File: src/rtl/dct_mac_pkg.sv
// Shared definitions for the DCT multiply-accumulate units.
// Holds the round/overflow mode constants and the width helpers. Every dct_unit
// instance uses these helpers to size its product and accumulator paths.
package dct_mac_pkg;

  // Rounding mode applied when the coefficient fraction bits are removed.
  localparam int unsigned ROUND_TRUNC   = 0;  // arithmetic shift (floor)
  localparam int unsigned ROUND_HALF_UP = 1;  // round half toward +inf

  // Handling of results outside the signed output range.
  localparam int unsigned OVF_WRAP = 0;  // keep the low OUT_W bits
  localparam int unsigned OVF_SAT  = 1;  // clamp to the signed limits

  // Full-precision signed product width.
  function automatic int unsigned prod_width(input int unsigned data_w,
                                             input int unsigned coef_w);
    return data_w + coef_w;
  endfunction

  // Accumulator width: one product plus headroom for summing taps products.
  function automatic int unsigned acc_width(input int unsigned data_w,
                                            input int unsigned coef_w,
                                            input int unsigned taps);
    return prod_width(data_w, coef_w) + $clog2(taps);
  endfunction

  // Working width inside round/saturate. It must hold the rounding carry out
  // of the accumulator and also both OUT_W signed limits.
  function automatic int unsigned rs_width(input int unsigned acc_w,
                                           input int unsigned out_w);
    return ((acc_w > out_w) ? acc_w : out_w) + 2;
  endfunction

endpackage

File: src/rtl/dct_mac_round_sat.sv
// Round / saturate stage of the DCT MAC (purely combinational).
// Ports:
//   sum - accumulated dot product, ACC_W bits, signed, FRAC_BITS fraction bits
//   res - rounded result, OUT_W bits, signed (clamped or wrapped per SAT)
//   ovf - the shifted value lies outside the OUT_W signed range
module dct_mac_round_sat
  import dct_mac_pkg::*;
#(
  parameter int unsigned ACC_W     = 27,
  parameter int unsigned OUT_W     = 12,
  parameter int unsigned FRAC_BITS = 11,
  parameter int unsigned ROUND     = ROUND_HALF_UP,
  parameter int unsigned SAT       = OVF_SAT
) (
  input  logic signed [ACC_W-1:0] sum,
  output logic signed [OUT_W-1:0] res,
  output logic                    ovf
);

  localparam int unsigned EXT_W = rs_width(ACC_W, OUT_W);

  localparam logic signed [EXT_W-1:0] MaxOut = {{(EXT_W-OUT_W+1){1'b0}}, {(OUT_W-1){1'b1}}};
  localparam logic signed [EXT_W-1:0] MinOut = {{(EXT_W-OUT_W+1){1'b1}}, {(OUT_W-1){1'b0}}};
  localparam logic signed [EXT_W-1:0] Half   = {{(EXT_W-1){1'b0}}, 1'b1} << (FRAC_BITS - 1);
  localparam logic signed [EXT_W-1:0] RoundAdd = (ROUND == ROUND_HALF_UP) ? Half : '0;

  logic signed [EXT_W-1:0] sum_ext;
  logic signed [EXT_W-1:0] rounded;
  logic signed [EXT_W-1:0] shifted;

  always_comb begin
    sum_ext = {{(EXT_W-ACC_W){sum[ACC_W-1]}}, sum};
    rounded = sum_ext + RoundAdd;
    shifted = rounded >>> FRAC_BITS;
    ovf     = (shifted > MaxOut) || (shifted < MinOut);
    if ((SAT == OVF_SAT) && ovf) begin
      res = shifted[EXT_W-1] ? MinOut[OUT_W-1:0] : MaxOut[OUT_W-1:0];
    end else begin
      res = shifted[OUT_W-1:0];
    end
  end

endmodule

File: src/rtl/dct_mac_pipe.sv
// Pipelined multiply-accumulate for the forward-DCT datapath.
// It takes one sample/coefficient pair per cycle and accumulates TAPS products
// into one dot product. The result is rounded and saturated, then held in an
// output register behind a valid/ready handshake with full back-pressure.
// Ports:
//   clk, rst_n          - clock, asynchronous active-low reset
//   ena                 - global clock enable (output handshake ignores it)
//   clr                 - synchronous abort of partial accumulation / in-flight taps
//   in_valid/in_ready   - tap handshake; in_data/in_coef signed operands
//   out_valid/out_ready - result handshake; out_data signed result, out_ovf overflow
module dct_mac_pipe
  import dct_mac_pkg::*;
#(
  parameter int unsigned DATA_W    = 12,
  parameter int unsigned COEF_W    = 12,
  parameter int unsigned TAPS      = 8,
  parameter int unsigned OUT_W     = 12,
  parameter int unsigned FRAC_BITS = 11,
  parameter int unsigned ROUND     = ROUND_HALF_UP,
  parameter int unsigned SAT       = OVF_SAT
) (
  input  logic                     clk,
  input  logic                     rst_n,
  input  logic                     ena,
  input  logic                     clr,
  input  logic                     in_valid,
  output logic                     in_ready,
  input  logic signed [DATA_W-1:0] in_data,
  input  logic signed [COEF_W-1:0] in_coef,
  output logic                     out_valid,
  input  logic                     out_ready,
  output logic signed [OUT_W-1:0]  out_data,
  output logic                     out_ovf
);

  localparam int unsigned PROD_W = prod_width(DATA_W, COEF_W);
  localparam int unsigned ACC_W  = acc_width(DATA_W, COEF_W, TAPS);
  localparam int unsigned TAP_W  = $clog2(TAPS);
  localparam logic [TAP_W-1:0] LastTap = TAP_W'(TAPS - 1);

  // Low while in reset and for the first edge after release, so in_ready
  // reads 0 under reset without a combinational path from rst_n.
  logic run_q;

  logic [TAP_W-1:0]         tap_idx_q, tap_idx_d;
  // Stage 1: captured operands
  logic                     s1_valid_q, s1_valid_d;
  logic                     s1_last_q, s1_last_d;
  logic signed [DATA_W-1:0] s1_data_q, s1_data_d;
  logic signed [COEF_W-1:0] s1_coef_q, s1_coef_d;
  // Stage 2: full-precision product
  logic                     s2_valid_q, s2_valid_d;
  logic                     s2_last_q, s2_last_d;
  logic signed [PROD_W-1:0] mult_res_q, mult_res_d;
  // Stage 3: accumulator and output register
  logic signed [ACC_W-1:0]  acc_q, acc_d;
  logic                     out_valid_q, out_valid_d;
  logic signed [OUT_W-1:0]  out_data_q, out_data_d;
  logic                     out_ovf_q, out_ovf_d;

  logic                     advance;
  logic                     flush;
  logic signed [PROD_W-1:0] prod;
  logic signed [ACC_W-1:0]  sum;
  logic signed [OUT_W-1:0]  rs_res;
  logic                     rs_ovf;

  assign advance = run_q & ena & (~out_valid_q | out_ready) & ~clr;
  assign flush   = ena & clr;

  assign prod = s1_data_q * s1_coef_q;
  assign sum  = acc_q + {{(ACC_W-PROD_W){mult_res_q[PROD_W-1]}}, mult_res_q};

  dct_mac_round_sat #(
    .ACC_W    (ACC_W),
    .OUT_W    (OUT_W),
    .FRAC_BITS(FRAC_BITS),
    .ROUND    (ROUND),
    .SAT      (SAT)
  ) u_round_sat (
    .sum(sum),
    .res(rs_res),
    .ovf(rs_ovf)
  );

  always_comb begin
    tap_idx_d   = tap_idx_q;
    s1_valid_d  = s1_valid_q;
    s1_last_d   = s1_last_q;
    s1_data_d   = s1_data_q;
    s1_coef_d   = s1_coef_q;
    s2_valid_d  = s2_valid_q;
    s2_last_d   = s2_last_q;
    mult_res_d  = mult_res_q;
    acc_d       = acc_q;
    out_valid_d = out_valid_q;
    out_data_d  = out_data_q;
    out_ovf_d   = out_ovf_q;

    // Consumption of the held result; a new final result below overrides it.
    if (out_valid_q && out_ready) begin
      out_valid_d = 1'b0;
    end

    if (flush) begin
      // A result already in the output register is kept.
      tap_idx_d  = '0;
      s1_valid_d = 1'b0;
      s2_valid_d = 1'b0;
      acc_d      = '0;
    end else if (advance) begin
      s1_valid_d = in_valid;
      if (in_valid) begin
        s1_data_d = in_data;
        s1_coef_d = in_coef;
        s1_last_d = (tap_idx_q == LastTap);
        tap_idx_d = (tap_idx_q == LastTap) ? '0 : tap_idx_q + 1'b1;
      end

      s2_valid_d = s1_valid_q;
      s2_last_d  = s1_last_q;
      if (s1_valid_q) begin
        mult_res_d = prod;
      end

      if (s2_valid_q) begin
        if (s2_last_q) begin
          acc_d       = '0;
          out_valid_d = 1'b1;
          out_data_d  = rs_res;
          out_ovf_d   = rs_ovf;
        end else begin
          acc_d = sum;
        end
      end
    end
  end

  always_ff @(posedge clk or negedge rst_n) begin
    if (!rst_n) begin
      run_q       <= 1'b0;
      tap_idx_q   <= '0;
      s1_valid_q  <= 1'b0;
      s1_last_q   <= 1'b0;
      s1_data_q   <= '0;
      s1_coef_q   <= '0;
      s2_valid_q  <= 1'b0;
      s2_last_q   <= 1'b0;
      mult_res_q  <= '0;
      acc_q       <= '0;
      out_valid_q <= 1'b0;
      out_data_q  <= '0;
      out_ovf_q   <= 1'b0;
    end else begin
      run_q       <= 1'b1;
      tap_idx_q   <= tap_idx_d;
      s1_valid_q  <= s1_valid_d;
      s1_last_q   <= s1_last_d;
      s1_data_q   <= s1_data_d;
      s1_coef_q   <= s1_coef_d;
      s2_valid_q  <= s2_valid_d;
      s2_last_q   <= s2_last_d;
      mult_res_q  <= mult_res_d;
      acc_q       <= acc_d;
      out_valid_q <= out_valid_d;
      out_data_q  <= out_data_d;
      out_ovf_q   <= out_ovf_d;
    end
  end

  assign in_ready  = advance;
  assign out_valid = out_valid_q;
  assign out_data  = out_data_q;
  assign out_ovf   = out_ovf_q;

endmodule

File: config.mk
export PLATFORM = asap7
export DESIGN_NAME = dct_mac_pipe
export DESIGN_NICKNAME = d
export VERILOG_FILES = /design/src/rtl/dct_mac_pkg.sv /design/src/rtl/dct_mac_round_sat.sv /design/src/rtl/dct_mac_pipe.sv
export SDC_FILE = /design/constraint.sdc
export NUM_CORES = 1
export LEC_CHECK = 0
export ABC_AREA = 1
export BUFFER_PORTS_ARGS = -buffer_cell BUFx2_ASAP7_75t_R
export CORE_UTILIZATION = 52
export CORNER = TC
export CTS_CLUSTER_DIAMETER = 8
export DETAILED_ROUTE_END_ITERATION = 6
export PLACE_DENSITY_LB_ADDON = 0.2
export SLEW_MARGIN = 10
export SYNTH_ARGS = -nofsm -noshare
export SYNTH_HDL_FRONTEND = slang
export SYNTH_HIERARCHICAL = 1
export SYNTH_MINIMUM_KEEP_SIZE = 0
export SYNTH_SLANG_ARGS = --single-unit
export TNS_END_PERCENT = 50
File: constraint.sdc
# times in ps, capacitances in fF
create_clock -name clk -period 1814 [get_ports clk]
set_input_delay 544.2 -clock clk [delete_from_list [all_inputs] [get_ports clk]]
set_output_delay 544.2 -clock clk [all_outputs]
set_load 1 [all_outputs]
# Word-level counts from Yosys, hierarchy flattened
# Index checks and enable logic that the tools add are counted.
[totals]
regBits = 97
inputBits = 30
output_inout_bits = 15
word_cells = 58
[classes]
addsub = 3
multipliers = 1
n_lt_le_gt_ge = 2
eq_ne = 1
muxes = 19
bitwise_logic = 8
reduce_logical = 11
[op_table]
columns = ["operator", "n"]
rows = [
  ["2-to-1 mux 27 bit", 4],
  ["adder 27 x 12 -> 28 bit (second input constant)", 1],
  ["adder 27 bit", 1],
  ["multiplier 12 x 12 -> 24 bit", 1],
  ["2-to-1 mux 12 bit", 2],
  ["> comparator 17 x 12 -> 1 bit (second input constant)", 1],
  ["less-than comparator 17 x 12 -> 1 bit (second input constant)", 1],
  ["2-to-1 mux 3 bit", 4],
  ["2-to-1 mux 1 bit", 9],
  ["AND reduction 2 bit", 3],
  ["AND reduction 3 bit", 2],
  ["nonzero test 2 bit", 3],
  ["AND 1 bit", 4],
  ["AND reduction 4 bit", 1],
  ["adder 3 x 1 -> 3 bit (second input constant)", 1],
  ["equality test 3 bit (second input constant)", 1],
  ["NOT 1 bit", 3],
  ["logical AND 1 bit", 1],
  ["logical OR 1 bit", 1],
  ["OR 1 bit", 1],
]

# Depth between registers and ports, before layout
# Gate-level depths: netlist of run 1.
[logic_depth]
depth_word = 6
ltp_mapped = 35

# Modules after synthesis
# Netlist of run 1, hierarchy kept.
[modules_own_cells]
columns = ["module", "instances", "cells_per_inst", "area_each_um2", "seq_area_each_um2"]
rows = [
  ["dct_mac_pipe", 1, 1293, 155.860, 36.771],
  ["dct_mac_round_sat", 1, 94, 10.862, 0.000],
]

# Worst setup path after synthesis of run 1
# No wires, ideal clock.
[synth_path]
path_kind = "input port to output port"
start = "input out_ready"
end = "output in_ready"
t_arrival_ps = 653.7
t_required_ps = 1269.8
setup_slack_ps = 616.1
path_stages = 4
path_buffers = 1
cell_sequence = "NOR2x1 > OR3x1 > NOR2x1 > BUFx2"
[synth_via]
elab_chain_len = 3
[synth_lines]
columns = ["element", "line", "rtl"]
rows = [
  ["start, declared", "dct_mac_pipe.sv:31", "input logic out_ready,"],
  ["OR 1 bit", "dct_mac_pipe.sv:68", "assign advance = run_q & ena & (~out_valid_q | out_ready) & ~clr;"],
  ["AND 1 bit (2 in series)", "dct_mac_pipe.sv:68", ""],
  ["end, declared", "dct_mac_pipe.sv:27", "output logic in_ready,"],
]
# No other way between the ends.

# Worst setup path after layout of run 1
# Same ends and word-level chain as after synthesis.

==> summary.md, run 1 <==
| Metric | Value |
|---|---|
| Required time reported for the critical path endpoint | roughly 1300 ps |
| Number of vias after detailed routing | 10.3k |
| Number of distinct library cell variants in the gate-level netlist after synthesis | 39 |
| Setup repair after global routing missed its margin | false |
| Clock Pin Slew Worst Setup and Hold Paths | 33 ps |
| Dominant combinational cell family by area after synthesis | simple AND/OR/NAND/NOR gates |
| First drt pass iteration count | 4 |
| Data arrival time of the worst path | 676 ps |
| Critical path startpoint category | input port |
| Initial cell density of the core | 0.523 |
| Average instance area after synthesis | 0.120 um^2 |
| Timing startpoint of the critical path | out_ready |
| Number of post-CTS setup repair buffers | 0 |
| Non-Filler Cell Area, Final | 176 um^2 |
| DRC viols | 0 |
| Fraction of synthesized cell area in xor and xnor cells | 0.122 |
| Number of nets in the final layout | 1646 |
| Total count of hold-check failures in the final report | 0 |
| CTS max path bufs | 2 |
| Fin. max-slew vios | 0 |
| Sequential cell area fraction in the yosys report | 0.221 |
| Clock H-tree levels | 3 |
| Adder-cell share of the synthesized area | 0.156 |
| Flip-flop and latch count after synthesis | 97 |
| Maximum net fanout on the critical path | 4 |
| Number of top-level pins | 45 |
| Share of layout cells above drive strength 1 | 0.182 |
| Floorplan row count | 66 |
| Setup crit end kind | primary output |
| Per-cell via count in the routed design | 6.34 |
| Slowest cell on the critical path | OR3x1_ASAP7_75t_R |
| Number of violations reported at the end of detailed-routing iteration 0 | 205 |
| Total placed instance area | 174 um^2 |
| Root Buffer Master | BUFx4_ASAP7_75t_R |
| Die height | 19.9 um |
| Most Crowded Layer GR | M2 |
| Cell breakdown of the critical path | BUFx2 -> NOR2x1 -> OR3x1 -> NOR2x1 -> BUFx2 |
| # port buffers | between 40 and 50 |
| Count of hold-fix buffers inserted at cts | 0 |
| Total of max-cap violations | 0 |
| Slew @ Worst Pin | around 250 ps |
| Compound-cell area share of the yosys netlist | 0.165 |
| Post-route antenna net violation count | 0 |
| Number of buffers inserted during clock tree synthesis | 9 |
| Total length of routed wires | roughly 2.7 mm |
| M2 capacity usage during global routing | 0.209 |
| Launch point of the worst reg-to-reg path | s1_coef_q[4] |
| Worst rel slew slack | 0.229 |
| CTS sink cnt | 97 |
| Worst hold path type | reg2reg |
| Total overflow reported by the global router | 0 |
| Final Wtd Congestion | ~0.55 |
| Antenna diode instance count | 0 |
| Fin crit share | 0.673 |
| M4 capacity usage during global routing | 0.0190 |
| Launch instance of the worst min-delay path | mult_res_q[10] |
| GRT Overall Usage | 0.0896 |
| Synthesized-area fraction occupied by and/or/nand/nor cells | 0.230 |
| Minimum period implied by the final worst setup slack | 1220 ps |
| Total Negative Setup Slacks | 0 ps |
| CP Buf/Inv Count | 2 |
| Average wire length per cell after detail routing | about 1.6 um |
| Worst Setup Path Type | in2out |
| Post-detailed-placement half-perimeter wirelength | between 2 and 2.5 mm |
| Area of the placeable core | about 320 um^2 |
| Largest net degree at the start of global routing | 55 |
| GR Layer Usage M3 | 0.192 |
| Via count of the first global-routing pass | 10.2k |
| Die boundary width | 19.9 um |
| Family of cells with the greatest summed delay on the critical path | simple AND/OR/NAND/NOR gates |
| Maximum frequency from static timing analysis | 820 MHz |
| Clk_skew | 6.07 ps |
| Outcome | complete, no violations |
| Clock network latency to the later pin of the worst-skew pair | 72 ps |
| Critical Path Max Stage Delay | approximately 41 ps |
| Layout area overhead | 5.73% |
| Cells after synthesis | 1387 |
| First-pass GRT wire length | 4.68 mm |
| Area of the mapped netlist | 167 um^2 |
| Total of cells resized after clock tree synthesis | 0 |
| Number of setup violations in the final report | 0 |
| Yosys warning total | 33 |
| Clock tree from TritonCTS | built |
| Area of the die | 396 um^2 |
==> area by class of cell <==
class / count / area, um^2
tap: 132 / 3.85
clock inverter: 7 / 1.28
multi-input combinational: 932 / 112
fill: 1783 / 142
sequential: 97 / 36.8
timing repair buffer: 46 / 3.40
inverter: 307 / 13.5
clock buffer: 9 / 0.919
tie: 98 / 4.29
==> cell usage after synthesis <==
cell type / number / area (um^2)
XNOR2x2_ASAP7_75t_R: 26 / 4.17
AND3x1_ASAP7_75t_R: 33 / 2.89
NAND2x1_ASAP7_75t_R: 63 / 5.51
AND4x1_ASAP7_75t_R: 1 / 0.102
OA211x2_ASAP7_75t_R: 4 / 0.467
XOR2x1_ASAP7_75t_R: 2 / 0.350
NOR2x2_ASAP7_75t_R: 6 / 0.875
BUFx12f_ASAP7_75t_R: 1 / 0.262
BUFx6f_ASAP7_75t_R: 4 / 0.583
AOI22x1_ASAP7_75t_R: 1 / 0.146
OAI22x1_ASAP7_75t_R: 8 / 1.17
OA21x2_ASAP7_75t_R: 15 / 1.53
BUFx2_ASAP7_75t_R: 44 / 3.21
AO21x1_ASAP7_75t_R: 104 / 9.10
OR4x1_ASAP7_75t_R: 1 / 0.102
OR2x2_ASAP7_75t_R: 2 / 0.175
BUFx3_ASAP7_75t_R: 1 / 0.0875
MAJx2_ASAP7_75t_R: 4 / 0.525
TIEHIx1_ASAP7_75t_R: 1 / 0.0437
AO221x1_ASAP7_75t_R: 4 / 0.583
XOR2x2_ASAP7_75t_R: 95 / 15.2
OR3x1_ASAP7_75t_R: 9 / 0.787
AO32x1_ASAP7_75t_R: 3 / 0.350
NAND3x1_ASAP7_75t_R: 3 / 0.481
INVx2_ASAP7_75t_R: 2 / 0.117
NOR2x1_ASAP7_75t_R: 242 / 21.2
AND2x2_ASAP7_75t_R: 44 / 3.85
AOI21x1_ASAP7_75t_R: 36 / 4.20
NAND2x2_ASAP7_75t_R: 10 / 1.46
NOR3x1_ASAP7_75t_R: 5 / 0.802
FAx1_ASAP7_75t_R: 125 / 25.5
AOI221x1_ASAP7_75t_R: 1 / 0.204
DFFASRHQNx1_ASAP7_75t_R: 97 / 36.8
INVx3_ASAP7_75t_R: 2 / 0.146
INVx1_ASAP7_75t_R: 303 / 13.3
AND2x4_ASAP7_75t_R: 1 / 0.146
AO22x1_ASAP7_75t_R: 27 / 3.54
XNOR2x1_ASAP7_75t_R: 3 / 0.525
OAI21x1_ASAP7_75t_R: 54 / 6.30
==> kinds of logic (layout without fill, tap and decap cells) <==
family / after synthesis / count (layout)
AO/OA/AOI/OAI: 257 / 257
XOR/XNOR: 126 / 126
adder cells (fa/ha/maj): 129 / 129
buffers and inverters: 357 / 369
flip-flops: 97 / 97
other: 1 / 98
AND/OR/NAND/NOR: 420 / 420
==> stage by stage <==
stage           util  hold WS, ps  setup WS [ps]  cells
2_1_floorplan      -         55.9            616   1484
3_3_place_gp   0.547         58.8            592   1612
3_5_place_dp   0.547         58.8            591   1612
4_1_cts        0.553         57.1            590   1628
5_1_grt        0.553         59.1            585   1628
6_report       0.553         56.5            594   1628
==> flip-flops by register name (all words and copies together) (netlist names), 3 cells and up <==
register    cells
s1_coef_q      12
acc_q          27
out_data       12
mult_res_q     24
tap_idx_q       3
s1_data_q      12
==> worst paths after layout <==
path | to | slack, ps | cells past startpoint
worst max-delay path | in_ready | 594 | 5
worst min-delay path | mult_res_q[10] | 57 | 1
worst max register to register | mult_res_q[23] | 863 | 18
worst min register to register | mult_res_q[10] | 57 | 1
max in group asynchronous | s1_coef_q[6] | 1185 | 2
min in group asynchronous | acc_q[4] | 488 | 1
==> per-layer routing <==
metal  routed length (um)  part of all wire
M3                   1410              0.52
M2                   1020              0.38
M7                      0                 0
M4                    228             0.085
M5                     23            0.0086
M6                      0                 0
==> worst reg2reg max path, delay by kind of cell, from the launching register on <==
kind / cells / stage delay, ps
adder cells (fa/ha/maj): 4 / 430
buffers and inverters: 3 / 56
flip-flops: 1 / 139
AND/OR/NAND/NOR: 7 / 189
XOR/XNOR: 1 / 45
AO/OA/AOI/OAI: 3 / 77
==> layout by cell type (no fill, tap or decap), types with 3 or more instances in the layout <==
master                   Yosys  layout
AO221x1_ASAP7_75t_R          4       4
XOR2x2_ASAP7_75t_R          95      95
DFFASRHQNx1_ASAP7_75t_R     97      97
BUFx3_ASAP7_75t_R            1       3
TIEHIx1_ASAP7_75t_R          1      98
FAx1_ASAP7_75t_R           125     125
BUFx2_ASAP7_75t_R           44      43
AO32x1_ASAP7_75t_R           3       3
OA21x2_ASAP7_75t_R          15      15
BUFx4_ASAP7_75t_R            0       9
NOR3x1_ASAP7_75t_R           5       5
AOI21x1_ASAP7_75t_R         36      36
AND2x2_ASAP7_75t_R          44      44
NOR2x1_ASAP7_75t_R         242     242
AO21x1_ASAP7_75t_R         104     104
OAI22x1_ASAP7_75t_R          8       8
NAND2x1_ASAP7_75t_R         63      63
OR3x1_ASAP7_75t_R            9       9
MAJx2_ASAP7_75t_R            4       4
NOR2x2_ASAP7_75t_R           6       6
NAND3x1_ASAP7_75t_R          3       3
AO22x1_ASAP7_75t_R          27      27
XNOR2x2_ASAP7_75t_R         26      26
OAI21x1_ASAP7_75t_R         54      54
INVx1_ASAP7_75t_R          303     303
XNOR2x1_ASAP7_75t_R          3       3
NAND2x2_ASAP7_75t_R         10      10
AND3x1_ASAP7_75t_R          33      33
OA211x2_ASAP7_75t_R          4       4
Power of run 1 is not shown: default switching activity piles up to over one toggle a cycle in this logic, so the estimate is an artifact.
==> run 2: changes to the inputs <==
ABC_AREA = 0   (was 1)
clock period = 1060 ps   (was 1814 ps; I/O delays follow)
==> summary.md, run 2 <==
| Metric | Value |
|---|---|
| Root Buffer Master | BUFx4_ASAP7_75t_R |
| Minimum period implied by the final worst setup slack | roughly 980 ps |
| Number of flip-flops in the largest register | 27 |
| Die boundary width | slightly above 20 um |
| Storage cell area | 36.8 um^2 |
| Critical path startpoint category | flip-flop |
| Fin crit share | 0.922 |
| Area of the die | approximately 400 um^2 |
| Outcome | complete, no violations |
| Yosys warning total | 33 |
| Maximum frequency from static timing analysis | 1020 MHz |
| Die height | 20.1 um |
| WL M2 | 1.05 mm |
| Non-Filler Cell Area, Final | 180 um^2 |
| DRC viols | 0 |
| Setup repair after global routing missed its margin | false |
| Area of the mapped netlist | ~170 um^2 |
| Launch point of the worst reg-to-reg path | mult_res_q[0] |
| M4 capacity usage during global routing | 0.0162 |
| Post-route antenna net violation count | 0 |
| M3 layer wire length in the routed design | 1.42 mm |
| Post-detailed-placement half-perimeter wirelength | around 2.2 mm |
| Reg2reg path depth | 28 |
| Via count of the first global-routing pass | 10.2k |
| Multi-input gate area | 119 um^2 |
| Total length of routed wires | around 2.7 mm |
| Number of violations reported at the end of detailed-routing iteration 0 | 241 |
| Total Negative Setup Slacks | 0 ps |
| Average instance area after synthesis | 0.127 um^2 |
| GRT Overall Usage | 0.0840 |
| Number of vias after detailed routing | roughly 11k |
| Filler cell count in the final layout | 1767 |
| Worst hold path type | reg2reg |
| Total of max-cap violations | 0 |
| Number of setup violations in the final report | 0 |
| Per-cell via count in the routed design | 6.68 |
| Number of nets in the final layout | roughly 1.6k |
| Maximum net fanout on the critical path | 14 |
| Total overflow reported by the global router | 0 |
| Average wire length per cell after detail routing | 1.70 um |
| Clock network latency to the later pin of the worst-skew pair | about 72 ps |
| First drt pass iteration count | 4 |
| Worst r2r dst | out_data[5] |
| Share of layout cells above drive strength 1 | 0.307 |
| M4 WL post-DR | 173 um |
| Antenna diode instance count | 0 |
| WHS Path Cells | 1 |
| Total count of hold-check failures in the final report | 0 |
| Worst Hold Slack | 56.1 ps |
| CTS sink cnt | 97 |
| Clock H-tree levels | 3 |
| Layout area overhead | 5.58% |
| Area of the placeable core | 322 um^2 |
| Worst rel slew slack | 0.269 |
| Largest net degree at the start of global routing | 51 |
| Initial cell density of the core | 0.530 |
| CTS max path bufs | 2 |
| Launch instance of the worst min-delay path | acc_q[9] |
| Setup crit end kind | flip-flop |
| Number of post-CTS setup repair buffers | 0 |
| Clk_skew | between 7 and 8 ps |
| Final Wtd Congestion | 0.561 |
| Slowest cell on the critical path | DFFASRHQNx1_ASAP7_75t_R |
| Most Crowded Layer GR | M2 |
| Most used cell, CP | MAJx2_ASAP7_75t_R |
| M2 capacity usage during global routing | 0.201 |
| Count of hold-fix buffers inserted at cts | 0 |
| Slew @ Worst Pin | 234 ps |
| Clock Pin Slew Worst Setup and Hold Paths | ~34 ps |
| Clock tree from TritonCTS | built |
| Internal reg-to-reg setup slack | 83 ps |
| Top library cells by usage in the layout, fill and taps aside | 201 x INVx1_ASAP7_75t_R, 201 x NOR2x1_ASAP7_75t_R, 125 x FAx1_ASAP7_75t_R |
| Biggest registers after layout | acc_q x27, mult_res_q x24 |
| Data arrival time of the worst path | a little over 1000 ps |
| Required time reported for the critical path endpoint | 1114 ps |
| Total of cells resized after clock tree synthesis | 0 |
| Register name with the most flops | acc_q |
| Floorplan row count | 66 |
| Total placed instance area | 178 um^2 |
| First-pass GRT wire length | 4.67 mm |
| Critical Path Max Stage Delay | 78 ps |
| # port buffers | 44 |
| Fin. max-slew vios | 0 |
| WHS Endpoint | acc_q[9] |
| Worst Setup Path Type | reg2reg |
| Cells after synthesis | 1340 |
| Number of buffers inserted during clock tree synthesis | 9 |
| Number of top-level pins | 45 |
| GR Layer Usage M3 | 0.179 |
## run 2: final cells by class
| type | instances | area share |
|---|---|---|
| clock buffer | 9 | 0.00510 |
| clock inverter | 7 | 0.00882 |
| inverter | 201 | 0.0488 |
| multi-input combinational | 967 | 0.662 |
| sequential | 97 | 0.204 |
| tap | 132 | 0.0214 |
| tie | 98 | 0.0238 |
| timing repair buffer | 62 | 0.0266 |
## run 2: worst max path at each step
stage,startpoint,to,cells past startpoint
after floorplan,mult_res_q[0],out_data[1],29
after global placement,mult_res_q[0],out_data[2],28
after detailed placement,mult_res_q[0],out_data[2],28
after CTS,mult_res_q[0],out_data[2],28
after global routing,acc_q[0],out_data[5],28
final,mult_res_q[0],out_data[5],28
## run 2: metal layers
metal / part of all wire / vias up
M7: 0 / -
M6: 0 / 0
M5: 0.0090 / 0
M4: 0.065 / 23
M3: 0.53 / 365
M2: 0.39 / 6022
M1: - / 4091
## run 2: per-stage QoR
step                instances  utilization  setup WS (ps)
floorplan                1437            -            186
global placement         1557        0.551           96.3
detailed placement       1557        0.551           85.2
CTS                      1573        0.559           81.8
global route             1573        0.559           49.8
finish                   1573        0.559           83.0
## run 2: critical path, delay by kind of cell, from the launching register on
| kind | cells | cell delay [ps] |
|---|---|---|
| AO/OA/AOI/OAI | 9 | 315 |
| XOR/XNOR | 1 | 42 |
| adder cells (fa/ha/maj) | 11 | 327 |
| buffers and inverters | 3 | 50 |
| flip-flops | 1 | 78 |
| AND/OR/NAND/NOR | 4 | 142 |
Power of run 2 is left out for the same reason.
==> run 3: changes to the inputs <==
SYNTH_HIERARCHICAL = default   (was 1)
SYNTH_MINIMUM_KEEP_SIZE = default   (was 0)
==> summary.md, run 3 <==
| Metric | Value |
|---|---|
| Clock tree from TritonCTS | built |
| Clk_skew | 6.32 ps |
| Share of layout cells above drive strength 1 | 0.322 |
| Area of the die | ~410 um^2 |
| CTS max path bufs | 2 |
| Reg2reg path depth | 22 |
| Filler cell count in the final layout | 1714 |
| Root Buffer Master | BUFx4_ASAP7_75t_R |
| DRC viols | 0 |
| First drt pass iteration count | 6 |
| Worst r2r dst | mult_res_q[22] |
| Die height | a little over 20 um |
| Fin crit share | 0.956 |
| Initial cell density of the core | 0.532 |
| Floorplan row count | 66 |
| Clock Pin Slew Worst Setup and Hold Paths | 33 ps |
| WHS Endpoint | s1_last_q |
| Most used cell, CP | FAx1_ASAP7_75t_R |
| Proportion of register bits with asynchronous set or reset after synthesis | 1.00 |
| Internal reg-to-reg setup slack | 47 ps |
| Total overflow reported by the global router | 0 |
| Post-route antenna net violation count | 0 |
| Largest net degree at the start of global routing | 54 |
| Sequential cell area fraction in the yosys report | 0.215 |
| Data arrival time of the worst path | 1066 ps |
| Average wire length per cell after detail routing | ~1.8 um |
| Worst Setup Path Type | reg2reg |
| Biggest registers after layout | acc_q x27, mult_res_q x24 |
| Average instance area after synthesis | 0.127 um^2 |
| Fraction of post-synthesis cell area in the top cell type by area | 0.215 |
| Total length of routed wires | 2.87 mm |
| Layout area overhead | 5.93% |
| Number of top-level pins | 45 |
| Antenna diode instance count | 0 |
| Area of the placeable core | 322 um^2 |
| Worst rel slew slack | 0.337 |
| Outcome | complete, no violations |
| Critical Path Max Stage Delay | about 160 ps |
| WHS Path Cells | 1 |
| Count of hold-fix buffers inserted at cts | 0 |
| Die boundary width | between 20 and 25 um |
| Area of the mapped netlist | 171 um^2 |
| Number of buffers inserted during clock tree synthesis | 9 |
| Cell type with the highest aggregate area in the netlist | DFFASRHQNx1_ASAP7_75t_R |
| Critical path startpoint category | flip-flop |
| Flip-flop and latch count after synthesis | slightly below 100 |
| Dominant cell by count in the synthesized netlist | INVx1_ASAP7_75t_R |
| Yosys warning total | 1 |
| Post-detailed-placement half-perimeter wirelength | 2.36 mm |
| Total of cells resized after clock tree synthesis | 0 |
| Cells after synthesis | between 1k and 1.5k |
| First-pass GRT wire length | 4.84 mm |
| Ys flop type | DFFASRHQNx1_ASAP7_75t_R |
| Slowest cell on the critical path | FAx1_ASAP7_75t_R |
| Setup repair after global routing missed its margin | false |
| Via count of the first global-routing pass | 10.2k |
| Required time reported for the critical path endpoint | 1113 ps |
| Final Wtd Congestion | 0.538 |
| Leading cell types by total area after synthesis | DFFASRHQNx1_ASAP7_75t_R 21%, FAx1_ASAP7_75t_R 14%, NOR2x1_ASAP7_75t_R 9.3% |
| Number of nets in the final layout | 1609 |
| GRT Overall Usage | 0.0892 |
| Register name with the most flops | acc_q |
| Slew @ Worst Pin | 212 ps |
| Most used standard cells in the synthesized netlist | 207 x INVx1_ASAP7_75t_R, 182 x NOR2x1_ASAP7_75t_R, 119 x FAx1_ASAP7_75t_R |
| Cell breakdown of the critical path | NOR2x1 -> FAx1 -> INVx1 -> FAx1 -> INVx1 -> FAx1 -> INVx1 -> FAx1 -> INVx1 -> FAx1 -> OA211x2 -> AO21x1 -> OR5x1 -> AO32x1 -> OA31x2 -> OA211x2 -> OA222x2 -> OR2x2 -> MAJx2 -> MAJx2 -> XOR2x2 -> OA21x2 |
| Minimum period implied by the final worst setup slack | between 1000 and 1500 ps |
| Clock H-tree levels | 3 |
| # port buffers | 44 |
| Top library cells by usage in the layout, fill and taps aside | 207 x INVx1_ASAP7_75t_R, 182 x NOR2x1_ASAP7_75t_R, 119 x FAx1_ASAP7_75t_R |
| Total Negative Setup Slacks | 0 ps |
| Total of max-cap violations | 0 |
| Commonest non-fill, non-tap cell in the layout | INVx1_ASAP7_75t_R |
| Number of post-CTS setup repair buffers | 0 |
| Number of vias after detailed routing | approximately 11k |
| Clock network latency to the later pin of the worst-skew pair | 71 ps |
| Total count of hold-check failures in the final report | 0 |
| Launch point of the worst reg-to-reg path | s1_coef_q[5] |
| Maximum net fanout on the critical path | 14 |
| Setup crit end kind | flip-flop |
| Number of setup violations in the final report | 0 |
| Number of violations reported at the end of detailed-routing iteration 0 | 276 |
| Number of flip-flops in the largest register | 27 |
| Fin. max-slew vios | 0 |
| Per-cell via count in the routed design | around 6.7 |
| Number of distinct library cell variants in the gate-level netlist after synthesis | 49 |
| CTS sink cnt | 97 |
| Worst hold path type | reg2reg |
| Launch instance of the worst min-delay path | s1_last_q |
| Maximum frequency from static timing analysis | 987 MHz |
run 3: per-layer routing:
layer,wire (um),track usage
M7,0,0
M6,0,0
M5,33,0.0147
M4,220,0.0165
M3,1490,0.188
M2,1130,0.214
run 3: worst max-delay path by stage:
stage	depth (start not counted)	endpoint	startpoint	slack (ps)
final	22	mult_res_q[22]	s1_coef_q[5]	47
after floorplan	23	mult_res_q[22]	s1_coef_q[0]	148
after global routing	22	mult_res_q[22]	s1_coef_q[5]	5
after global placement	22	mult_res_q[22]	s1_data_q[5]	78
after detailed placement	22	mult_res_q[22]	s1_coef_q[5]	55
after CTS	22	mult_res_q[22]	s1_coef_q[5]	50
run 3: cells by family after synthesis:
family | count (synthesis) | share of synthesized area
flops | 97 | 0.215
fa+ha+maj | 161 | 0.174
buf+inv | 273 | 0.0824
xor+xnor | 148 | 0.139
other cells | 1 | 0.000255
compound gates | 241 | 0.164
simple gates | 430 | 0.226
run 3: cell type report:
cell class	count	area, um^2	share of cell area
Multi-Input combinational cell	980	120	0.663
Sequential cell	97	36.8	0.203
Inverter	207	9.05	0.0499
Timing Repair Buffer	67	5.23	0.0288
Tie cell	98	4.29	0.0236
Tap cell	132	3.85	0.0212
Clock buffer	12	1.27	0.00699
Clock inverter	4	0.627	0.00345
run 3: through the flow:
| step | setup slack, ps | instance area (um^2) | hold slack [ps] | std cells | util |
|---|---|---|---|---|---|
| finish | 46.9 | 182 | 57.5 | 1597 | 0.563 |
| global route | 4.78 | 182 | 59.5 | 1597 | 0.563 |
| CTS | 49.5 | 182 | 57.9 | 1597 | 0.563 |
| detailed placement | 54.8 | 180 | 59.4 | 1581 | 0.557 |
| global placement | 77.6 | 180 | 59.2 | 1581 | 0.557 |
| floorplan | 148 | 176 | 57.3 | 1448 | - |
run 3: worst max-delay path, delay by kind of cell, from the launching register on:
| family | cells | cell delay (ps) |
|---|---|---|
| adder cells (fa/ha/maj) | 7 | 396 |
| AND/OR/NAND/NOR | 3 | 119 |
| buffers and inverters | 4 | 82 |
| flip-flops | 1 | 125 |
| AO/OA/AOI/OAI | 7 | 237 |
| XOR/XNOR | 1 | 33 |
Power of run 3 is left out for the same reason.
